File: src/rtl/sap_bus_pkg.sv
// Shared 8-line bus fabric types and sizes.
// Used by the mux/demux ends of the fabric.
package sap_bus_pkg;
  localparam int BUS_WIDTH = 8;
  localparam int BUS_LINES = 8;
  localparam int SEL_W     = 3;

  typedef logic [SEL_W-1:0] line_sel_t;
endpackage

File: src/rtl/rr_pick_8.sv
// Rotating priority encoder: first set req bit
// at or after ptr, wrapping modulo 8.
module rr_pick_8
  import sap_bus_pkg::*;
(
  input  logic [7:0] req,
  input  line_sel_t  ptr,
  output line_sel_t  gnt_idx,
  output logic       gnt_any
);

  line_sel_t idx;

  // Walk offsets high to low so the nearest one wins.
  always_comb begin
    gnt_any = 1'b0;
    gnt_idx = '0;
    idx     = '0;
    for (int k = 7; k >= 0; k--) begin
      idx = ptr + line_sel_t'(k);
      if (req[idx]) begin
        gnt_any = 1'b1;
        gnt_idx = idx;
      end
    end
  end

endmodule

File: src/rtl/mux_arb_8line_8bit.sv
// Round-robin 8:1 collecting mux with registered output.
// Optional burst lock on a line: define MUX_LOCK_EN.
module mux_arb_8line_8bit
  import sap_bus_pkg::*;
#(
  parameter int WIDTH = BUS_WIDTH,
  parameter int LINES = BUS_LINES
) (
  input  logic             clk,
  input  logic             rst,
  input  logic [WIDTH-1:0] in0,
  input  logic [WIDTH-1:0] in1,
  input  logic [WIDTH-1:0] in2,
  input  logic [WIDTH-1:0] in3,
  input  logic [WIDTH-1:0] in4,
  input  logic [WIDTH-1:0] in5,
  input  logic [WIDTH-1:0] in6,
  input  logic [WIDTH-1:0] in7,
  input  logic [LINES-1:0] in_valid,
  output logic [LINES-1:0] in_ready,
`ifdef MUX_LOCK_EN
  input  logic [LINES-1:0] in_lock,
`endif
  output logic [WIDTH-1:0] out_data,
  output line_sel_t        out_sel,
  output logic             out_valid,
  input  logic             out_ready
);

  logic [WIDTH-1:0] in_arr [8];
  logic [WIDTH-1:0] data_q, data_d;
  line_sel_t        sel_q, sel_d;
  logic             valid_q, valid_d;
  line_sel_t        rr_ptr_q, rr_ptr_d;
  line_sel_t        pick_idx, gnt_idx;
  logic             pick_any, gnt_any;
  logic             load, xfer;

  assign in_arr[0] = in0;
  assign in_arr[1] = in1;
  assign in_arr[2] = in2;
  assign in_arr[3] = in3;
  assign in_arr[4] = in4;
  assign in_arr[5] = in5;
  assign in_arr[6] = in6;
  assign in_arr[7] = in7;

  rr_pick_8 u_pick (
    .req     (in_valid),
    .ptr     (rr_ptr_q),
    .gnt_idx (pick_idx),
    .gnt_any (pick_any)
  );

`ifdef MUX_LOCK_EN
  logic      lock_q, lock_d;
  line_sel_t lidx_q, lidx_d;

  // A held grant ignores every other requester.
  always_comb begin
    gnt_idx = lock_q ? lidx_q : pick_idx;
    gnt_any = lock_q ? in_valid[lidx_q] : pick_any;
  end
`else
  assign gnt_idx = pick_idx;
  assign gnt_any = pick_any;
`endif

  assign load = !valid_q || out_ready;
  assign xfer = load && gnt_any && !rst;

  always_comb begin
    in_ready = '0;
    if (xfer) in_ready[gnt_idx] = 1'b1;
  end

  always_comb begin
    data_d   = data_q;
    sel_d    = sel_q;
    valid_d  = valid_q;
    rr_ptr_d = rr_ptr_q;
`ifdef MUX_LOCK_EN
    lock_d   = lock_q;
    lidx_d   = lidx_q;
`endif
    if (load) begin
      valid_d = gnt_any;
      if (gnt_any) begin
        data_d   = in_arr[gnt_idx];
        sel_d    = gnt_idx;
        rr_ptr_d = gnt_idx + 3'd1;
`ifdef MUX_LOCK_EN
        lock_d = in_lock[gnt_idx];
        lidx_d = gnt_idx;
        if (in_lock[gnt_idx]) rr_ptr_d = rr_ptr_q;
`endif
      end
    end
  end

  always_ff @(posedge clk or posedge rst) begin
    if (rst) begin
      data_q   <= '0;
      sel_q    <= '0;
      valid_q  <= 1'b0;
      rr_ptr_q <= '0;
`ifdef MUX_LOCK_EN
      lock_q   <= 1'b0;
      lidx_q   <= '0;
`endif
    end else begin
      data_q   <= data_d;
      sel_q    <= sel_d;
      valid_q  <= valid_d;
      rr_ptr_q <= rr_ptr_d;
`ifdef MUX_LOCK_EN
      lock_q   <= lock_d;
      lidx_q   <= lidx_d;
`endif
    end
  end

  assign out_data  = data_q;
  assign out_sel   = sel_q;
  assign out_valid = valid_q;

endmodule

File: config.mk
export PLATFORM = asap7
export DESIGN_NAME = mux_arb_8line_8bit
export DESIGN_NICKNAME = d
export VERILOG_FILES = /design/src/rtl/sap_bus_pkg.sv /design/src/rtl/rr_pick_8.sv /design/src/rtl/mux_arb_8line_8bit.sv
export SDC_FILE = /design/constraint.sdc
export NUM_CORES = 1
export LEC_CHECK = 0
export BUFFER_PORTS_ARGS = -buffer_cell BUFx2_ASAP7_75t_R
export CAP_MARGIN = 10
export CORE_MARGIN = 1
export CORE_UTILIZATION = 55
export CORNER = TC
export CTS_CLUSTER_DIAMETER = 40
export CTS_CLUSTER_SIZE = 25
export DETAILED_ROUTE_END_ITERATION = 6
export PLACE_DENSITY = 0.85
export SETUP_SLACK_MARGIN = 30.0
export SLEW_MARGIN = 20
export SYNTH_ARGS = -nofsm -noshare
export SYNTH_HDL_FRONTEND = slang
export SYNTH_SLANG_ARGS = --single-unit
File: constraint.sdc
# times in ps, capacitances in fF
create_clock -name clk -period 670 [get_ports clk]
set_input_delay 33.5 -clock clk [delete_from_list [all_inputs] [get_ports clk]]
set_output_delay 33.5 -clock clk [all_outputs]
set_load 2 [all_outputs]
==> metrics.yaml, run 1 <==
finish:
  drive_gt1_share_pct: 53.01
  n_antenna_cell: 0
  final_nets: 491
  area_growth_syn_to_layout_pct: 20.57
  fin_cells: 475
yosys:
  synth_cells: 321
  syn_area_per_cell_um2: 0.1179
  synth.area.top_cells: "DFFASRHQNx1 (15%), AO211x2 (11%), OA21x2 (10%)"
  ys_seq_area_share_pct: 15.02
  synth_cell_type_count: 38
  ys_ff_latch: 15
  syn-cell-area_um2: 37.85
  ys.warnings.count: 1
  yosysTopAreaCellShare_pct: 15.02
  synth.largest_area_cell: "DFFASRHQNx1"
floorplanning:
  die_h_um: 10.30
  rows: 30
  die_x_um: 10.30
  dieArea_um2: 106.0
  start_util_pct: 56.56
  core_area_um2: 66.92
  io_pins: 95
worst_setup_path:
  crit_type: "flop to output pin"
  crit_arrival_ps: 569
  worst_ep_required_time_ps: 637
  endpoint: "in_ready[3]"
  critical_path.max_fanout: 17
  reg2reg_depth: 11
  reg2reg_slack_ps: 99
  worstSetupStartpointType: "flop"
  r2r_end: "out_data[6]"
  r2r_start: "rr_ptr_q[1]"
  cp-startpoint: "rr_ptr_q[2]"
  setup.worst_path.end_class: "output pin"
grt:
  grt_start_max_net_pins: 39
  globalRouteTotalUtil_pct: 10.32
  grt-ovfl-total: 0
  grt_pass1_wl_mm: 1.464
  first_global_vias: 3194
place:
  hpwl_um: 744.9
  place_congestion: 0.5773
  dp_cells: 470
  io_buffers: 94
detailed_routing:
  ant_nets: 0
  wl_per_cell_um: 1.897
  viasPerCell: 7.072
  first_iter_violations: 87
  drc: 0
  finalWirelength_um: 901
  drtPass1Iterations: 3
  routed-via-count: 3359
hold_path:
  hold_class: "primary input to flop"
  hold_path_depth: 3
timing:
  period_share_pct: 89.87
  finalSetupTns_ps: 0
  fin_crit_ps: 602.2
  finalSetupViolations: 0
  maxSlewHeadroom_pct: 55.23
  fmax_mhz: 1661
  fin_worst_skew_ps: 4.019
  drv_slew: 0
  rsz0062_at_grt: "false"
  hold_viol_final: 0
  worst_slew_pin_slew_ps: 143.2
cts:
  cts_resized: 0
  cts_tree: "built"
  clock_path_buffers: 2
  h-tree-depth: 1
  cts-root-buf: "BUFx2"
  clk_pin_slew_ps: 29
  cts_sinks: 15
  clock_latency_ps: 44
  cts_setup_buffers: 0
  cts_buffers: 3
run_status:
  outcome: "completed"
job:
  maxCapViolations: 0
[registers in the layout, summed over array words and instances (netlist names)]
signal	count
out_valid	1
out_sel	3
out_data	8
rr_ptr_q	3
[critical path, stage by stage, from the launching register on]
cell and delay, ps:
DFFASRHQNx1 109, INVx1 63, XNOR2x2 56, NOR3x1 23, AO211x2 31, OA211x2 30
AND3x2 55, BUFx3 44, OR2x2 32, AND2x2 29, AND2x2 22, BUFx2 20
[how the worst min path moves through the flow]
stage,slack [ps],start,endpoint
final,12,out_ready,out_valid
after global routing,10,out_ready,out_valid
after CTS,11,out_ready,out_valid
after detailed placement,49,out_ready,out_valid
after global placement,49,out_ready,out_valid
after floorplan,30,out_ready,out_valid
[Yosys cell counts (all sizes together)]
master,count
OAI21,5
OA22,1
AOI21,10
AND2,18
NAND3,1
TIEHI,1
OR5,2
OR2,4
NOR2,8
BUF,24
AOI211,7
INV,41
AND4,2
AO32,3
OA31,1
AND3,12
XOR2,1
DFFASRHQN,15
OA211,27
AO211,18
AO21,20
OA21,37
AO221,3
AO22,2
OA222,1
NAND2,28
XNOR2,6
NOR3,6
OR3,17
[logic make-up (layout without fill, tap and decap cells)]
| kind of cell | count (synthesis) | count (layout) | synth area share, % |
|---|---|---|---|
| AND/OR/NAND/NOR | 98 | 98 | 24.65 |
| other | 1 | 15 | 0.1156 |
| XOR/XNOR | 7 | 7 | 3.043 |
| buffers and inverters | 65 | 145 | 11.09 |
| flip-flops | 15 | 15 | 15.02 |
| AO/OA/AOI/OAI | 135 | 135 | 46.07 |
[area by class of cell]
cell class	instances	area (um2)
multi-input cells	240	27.92
fillers	380	21.29
repair buffers	100	7.363
flip-flops and latches	15	5.686
inverters	41	1.837
well taps	60	1.750
tie cells	15	0.6561
clock buffers	4	0.4228
[timing repair]
| action | CTS | global route |
|---|---|---|
| setup endpoints to repair | 0 | 0 |
| hold buffers | 1 | 0 |
| endpoints found under the hold margin | 1 | 0 |
[cells in the final DEF (no fill, tap or decap)]
cell type     n
AND2x2       18
AND3x1       11
AND3x2        1
AND4x1        2
AO211x2      18
AO21x1       20
AO221x1       3
AO22x1        2
AO32x1        3
AOI211x1      7
AOI21x1      10
BUFx10        1
BUFx2        98
BUFx3         5
DFFASRHQNx1  15
INVx1        39
INVx2         1
INVx3         1
NAND2x1      28
NAND3x1       1
NOR2x1        7
NOR2x2        1
NOR3x1        6
OA211x2      27
OA21x2       37
OA222x2       1
OA22x2        1
OA31x2        1
OAI21x1       5
OR2x2         3
OR2x6         1
OR3x1        17
OR5x1         2
TIEHIx1      15
XNOR2x1       2
XNOR2x2       4
XOR2x2        1
[through the flow]
stage	setup WS, ps	instance area, um2	util, %	hold slack, ps
final	67.85	45.64	68.19	11.50
after global routing	50.23	45.64	68.19	10.06
after CTS	72.82	45.64	68.19	10.51
after detailed placement	111.2	45.14	67.45	49.05
after global placement	116.0	45.14	67.45	48.75
after floorplan	227.3	38.46	-	30.27
[layer usage]
metal / vias up / wire [um] / track usage (%)
M1: 1317 / - / -
M2: 1716 / 316 / 24.02
M3: 264 / 406 / 19.34
M4: 62 / 116 / 2.882
M5: 0 / 62 / 4.206
M6: 0 / 0 / 0
M7: - / 0 / 0
Power of run 1 is left out: the tool's default activity adds up to more than one toggle a clock period on the data nets, which glitch-free logic cannot reach.
==> run 2, diff against run 1 <==
CELL_PAD_IN_SITES_DETAIL_PLACEMENT = 1   (was default)
CELL_PAD_IN_SITES_GLOBAL_PLACEMENT = 1   (was default)
CORE_UTILIZATION = 43   (was 55)
PLACE_DENSITY = 0.88   (was 0.85)
==> metrics.yaml, run 2 (synthesis gave the netlist of run 1 again) <==
grt:
  grt_pass1_wl_mm: 1.623
  grt-ovfl-total: 0
  grt_start_max_net_pins: 39
  first_global_vias: 3466
  globalRouteTotalUtil_pct: 9.827
place:
  hpwl_um: 848.8
  io_buffers: 94
  place_congestion: 0.5923
finish:
  n_antenna_cell: 0
  area_growth_syn_to_layout_pct: 21.19
  largest_reg_flops: 8
  final_nets: 491
  final_common_cell: "BUFx2"
  final_cell_mix: "BUFx2 (98), INVx1 (39), OA21x2 (37), NAND2x1 (28), OA211x2 (27)"
  drive_gt1_share_pct: 53.01
timing:
  hold_viol_final: 0
  maxSlewHeadroom_pct: 54.60
  finalSetupTns_ps: 0
  fin_worst_skew_ps: 3.356
  worst_slew_pin_slew_ps: 145.3
  period_share_pct: 89.94
  finalSetupViolations: 0
  fmax_mhz: 1659
  drv_slew: 0
  holdWs_ps: 12.79
  rsz0062_at_grt: "false"
  fin_crit_ps: 602.6
cts:
  clk_pin_slew_ps: 29
  cts_resized: 0
  cts_tree: "built"
  cts_buffers: 3
  h-tree-depth: 1
  clock_latency_ps: 45
  clock_path_buffers: 2
  cts-root-buf: "BUFx2"
  cts_sinks: 15
  postCtsHoldBufs: 1
  cts_setup_buffers: 0
detailed_routing:
  routed-via-count: 3429
  ant_nets: 0
  viasPerCell: 7.099
  wl_per_cell_um: 2.151
  drc: 0
  first_iter_violations: 80
  finalWirelength_mm: 1.039
  drtPass1Iterations: 4
worst_setup_path:
  crit_slowest_cell: "DFFASRHQNx1"
  critPathMaxStageDelay_ps: 112
  crit_type: "flop to output pin"
  crit_chain: "INVx1 -> XNOR2x2 -> OR3x1 -> AO21x1 -> OA211x2 -> OA211x2 -> NOR2x2 -> AND3x1 -> BUFx2"
  crit_arrival_ps: 569
  critical_path.max_fanout: 28
  critPathMostFrequentCell: "OA211x2"
  worstSetupStartpointType: "flop"
  setup.worst_path.end_class: "output pin"
  worst_ep_required_time_ps: 637
floorplanning:
  core_area_um2: 85.76
  start_util_pct: 44.13
  rows: 34
  die_x_um: 11.38
  io_pins: 95
  dieArea_um2: 129.6
  die_h_um: 11.38
job:
  maxCapViolations: 0
hold_path:
  hold_class: "primary input to flop"
run_status:
  outcome: "completed"
[run 2: cell counts in the layout (fill, tap and decap cells not counted)]
No cell type changed its count.
[run 2: worst paths after layout]
check | start | end | slack [ps] | depth (start not counted)
setup / recovery | rr_ptr_q[2] | in_ready[4] | 67 | 9
hold / removal | out_ready | out_valid | 13 | 3
setup reg to reg | rr_ptr_q[2] | out_data[0] | 91 | 10
hold reg to reg | out_valid | out_valid | 58 | 1
max in group asynchronous | rst | out_data[3] | 623 | 2
min in group asynchronous | rst | out_sel[2] | 18 | 2
[run 2: routing by layer]
metal / track usage (%) / wire, um
M7: 0 / 0
M5: 1.490 / 32
M2: 21.78 / 375
M6: 0 / 0
M4: 3.960 / 132
M3: 20.31 / 498
[run 2: layout make-up]
| cell class | instances | area (um2) |
|---|---|---|
| Multi-Input combinational cell | 240 | 27.92 |
| Timing Repair Buffer | 100 | 7.363 |
| Tie cell | 15 | 0.6561 |
| Clock buffer | 4 | 0.4228 |
| Sequential cell | 15 | 5.686 |
| Inverter | 41 | 1.837 |
| Tap cell | 68 | 1.983 |
| Fill cell | 684 | 39.89 |
[run 2: worst max-delay path: cells and delay by family, from the launching register on]
kind / cells / cell delay [ps]
buffers and inverters: 2 / 90
AO/OA/AOI/OAI: 3 / 106
AND/OR/NAND/NOR: 3 / 149
XOR/XNOR: 1 / 56
flip-flops: 1 / 112
[run 2: per-stage QoR]
stage          worst slack, ps  instances  cell area, um2  utilization [%]
2_1_floorplan            227.3        335           38.46                -
3_3_place_gp             108.2        478           45.37            52.91
3_5_place_dp             101.4        478           45.37            52.91
4_1_cts                  69.06        483           45.87            53.49
5_1_grt                  53.59        483           45.87            53.49
6_report                 67.40        483           45.87            53.49
Power of run 2 is left out for the same reason.
==> run 3, diff against run 2 <==
--- a/config.mk
+++ b/config.mk
@@ -12,3 +12,3 @@
 export CORE_MARGIN = 1
-export CORE_UTILIZATION = 43
+export CORE_UTILIZATION = 41
 export CORNER = TC
@@ -22,2 +22,4 @@
 export SYNTH_HDL_FRONTEND = slang
+export SYNTH_HIERARCHICAL = 1
+export SYNTH_MINIMUM_KEEP_SIZE = 0
 export SYNTH_SLANG_ARGS = --single-unit
--- a/constraint.sdc
+++ b/constraint.sdc
@@ -4,2 +4,2 @@
 set_output_delay 33.5 -clock clk [all_outputs]
-set_load 2 [all_outputs]
+set_load 10 [all_outputs]
==> metrics.yaml, run 3 <==
run_status:
  outcome: "completed"
yosys:
  synthTopCellsByCount: "AND2x2 (36), AO21x1 (35), INVx1 (33)"
  yosys.area_share.simple_pct: 27.68
  synthAdderAreaFrac_pct: 0
  ys_ff_latch: 15
  synth.largest_area_cell: "DFFASRHQNx1"
  yosysMostFrequentCell: "AND2x2"
  synth.area.top_cells: "DFFASRHQNx1 (18%), AND2x2 (9.7%), AO21x1 (9.5%)"
  syn-cell-area_um2: 32.34
  async_flop_share_pct: 100.0
  synth-compound-area-share_pct: 40.71
  yosysTopAreaCellShare_pct: 17.58
  synth_comb_area_leader: "compound AO/OA/AOI/OAI gates"
  ys_seq_area_share_pct: 17.58
  ys.warnings.count: 33
  syn_area_per_cell_um2: 0.1115
  synth-main-ff-cell: "DFFASRHQNx1"
  synth_xor_area_share_pct: 3.472
  synth_cells: 290
  synth_cell_type_count: 37
timing:
  finalSetupViolations: 0
  hold_viol_final: 0
  worst_slew_pin_slew_ps: 139.2
  fin_crit_ps: 619.1
  fmax_mhz: 1615
  period_share_pct: 92.40
  rsz0062_at_grt: "false"
  finalSetupTns_ps: 0
  maxSlewHeadroom_pct: 56.51
  fin_worst_skew_ps: 4.181
  drv_slew: 0
worst_setup_path:
  reg2reg_slack_ps: 90
  crit_type: "flop to output pin"
  r2r_start: "rr_ptr_q[1]"
  critPathMaxStageDelay_ps: 60
  worstSetupStartpointType: "flop"
  setup.worst_path.end_class: "output pin"
  path_delay_family: "buffers and inverters"
  worst_ep_required_time_ps: 637
  crit_slowest_cell: "DFFASRHQNx1"
  crit_arrival_ps: 586
  r2r_end: "out_data[2]"
  reg2reg_depth: 15
  cp-startpoint: "rr_ptr_q[1]"
  critPathBufInv: 5
  critical_path.max_fanout: 27
  crit_chain: "INVx1 -> BUFx4f -> NAND2x1 -> OA211x2 -> OR2x2 -> OAI21x1 -> AO31x2 -> AO221x1 -> AOI221x1 -> BUFx3 -> INVx2 -> AND2x2 -> AND3x1 -> BUFx2"
finish:
  area_growth_syn_to_layout_pct: 25.79
  final_cell_mix: "BUFx2 (97), AND2x2 (36), AO21x1 (35), INVx1 (33), OA21x2 (27)"
  final_common_cell: "BUFx2"
  n_antenna_cell: 0
  largest_reg_flops: 8
  multi_input_area_um2: 23.24
  final_nets: 465
  drive_gt1_share_pct: 53.21
  fillers: 631
  register_area_um2: 5.686
grt:
  globalRouteTotalUtil_pct: 9.391
  grt_pass1_wl_mm: 1.460
  grt_start_max_net_pins: 32
  grt-ovfl-total: 0
  first_global_vias: 3091
detailed_routing:
  routed-via-count: 3187
  first_iter_violations: 127
  wl_per_cell_um: 2.033
  finalWirelength_um: 921
  drtPass1Iterations: 3
  ant_nets: 0
  viasPerCell: 7.035
  drc: 0
floorplanning:
  start_util_pct: 42.52
  io_pins: 95
  core_area_um2: 76.05
  dieArea_um2: 118.4
  die_h_um: 10.88
  rows: 32
  die_x_um: 10.88
cts:
  h-tree-depth: 1
  cts_tree: "built"
  cts_setup_buffers: 0
  clk_pin_slew_ps: 31
  clock_path_buffers: 2
  cts_sinks: 15
  cts_buffers: 3
  cts-root-buf: "BUFx2"
  clock_latency_ps: 45
hold_path:
  min_to: "out_valid"
  hp-start: "out_ready"
  hold_path_depth: 3
  hold_class: "primary input to flop"
job:
  maxCapViolations: 0
place:
  place_congestion: 0.5686
  hpwl_um: 766
  io_buffers: 94
==> run 3: cell count changes in the layout (fill, tap and decap cells not counted), sizes merged, moves of 3 or more <==
cell | before | now
OA21 | 37 | 27
AOI21 | 10 | 4
AO21 | 20 | 36
INV | 41 | 35
AOI211 | 7 | 2
NAND2 | 28 | 20
AO222 | 0 | 8
OR4 | 0 | 3
NOR3 | 6 | 0
OA211 | 27 | 16
AND2 | 18 | 36
AO211 | 18 | 0
==> run 3: worst register-to-register path: stages (launching register included) <==
cell and delay, ps:
DFFASRHQNx1 60, INVx1 44, BUFx4f 50, NAND2x1 25, OA211x2 40, OR2x2 30, OAI21x1 25, AO21x1 25
AO21x1 20, AO221x1 25, BUFx3 44, INVx3 57, AO21x1 38, AO222x2 45, AO21x1 24, OA21x2 23
==> run 3: final cells by class <==
class                   instances  share of cell area [%]
clock buffers                   4                   1.039
flip-flops and latches         15                   13.98
tie cells                      15                   1.613
inverters                      35                   3.871
multi-input cells             222                   57.13
repair buffers                 98                   17.78
well taps                      64                   4.588
==> run 3: stage by stage <==
step | cell area [um2] | hold WS (ps) | cells | utilization [%] | worst slack (ps)
2_1_floorplan | 32.95 | 44.08 | 304 | - | 180.9
3_3_place_gp | 40.23 | 66.32 | 449 | 52.89 | 105.5
3_5_place_dp | 40.23 | 67.46 | 449 | 52.89 | 95.97
4_1_cts | 40.65 | 12.21 | 453 | 53.45 | 46.70
5_1_grt | 40.68 | 13.35 | 453 | 53.49 | 33.39
6_report | 40.68 | 13.44 | 453 | 53.49 | 50.92
==> run 3: kinds of logic (layout without fill, tap and decap cells) <==
kind of cell | count (synthesis) | in the layout
and+or+nand+nor | 99 | 99
other | 1 | 15
DFF | 15 | 15
AOI/OAI and AO/OA | 116 | 116
buffers and inverters | 52 | 137
xor gates and xnor gates | 7 | 7
==> run 3: worst max-delay path by stage <==
stage,end,slack (ps),cells past startpoint
after floorplan,in_ready[4],181,12
after global placement,out_data[3],105,15
after detailed placement,out_data[4],96,15
after CTS,in_ready[4],47,14
after global routing,in_ready[4],33,14
final,in_ready[4],51,14
==> run 3: timing repair <==
item                                    4_1_cts  5_1_grt
endpoints found under the setup margin        0        2
resized for setup                             0        1
hold buffers                                  0        0
==> run 3: per-layer routing <==
metal  GRT usage (%)  vias up  share of wire [%]  wire length, um
M7                 0        -                  0                0
M6                 0        0                  0                0
M5             4.792        0                7.7               71
M4             1.605       70                8.1               75
M3             18.57      197                 48              441
M2             20.77     1703                 36              333
M1                 -     1217                  -                -
Power of run 3 is left out for the same reason.
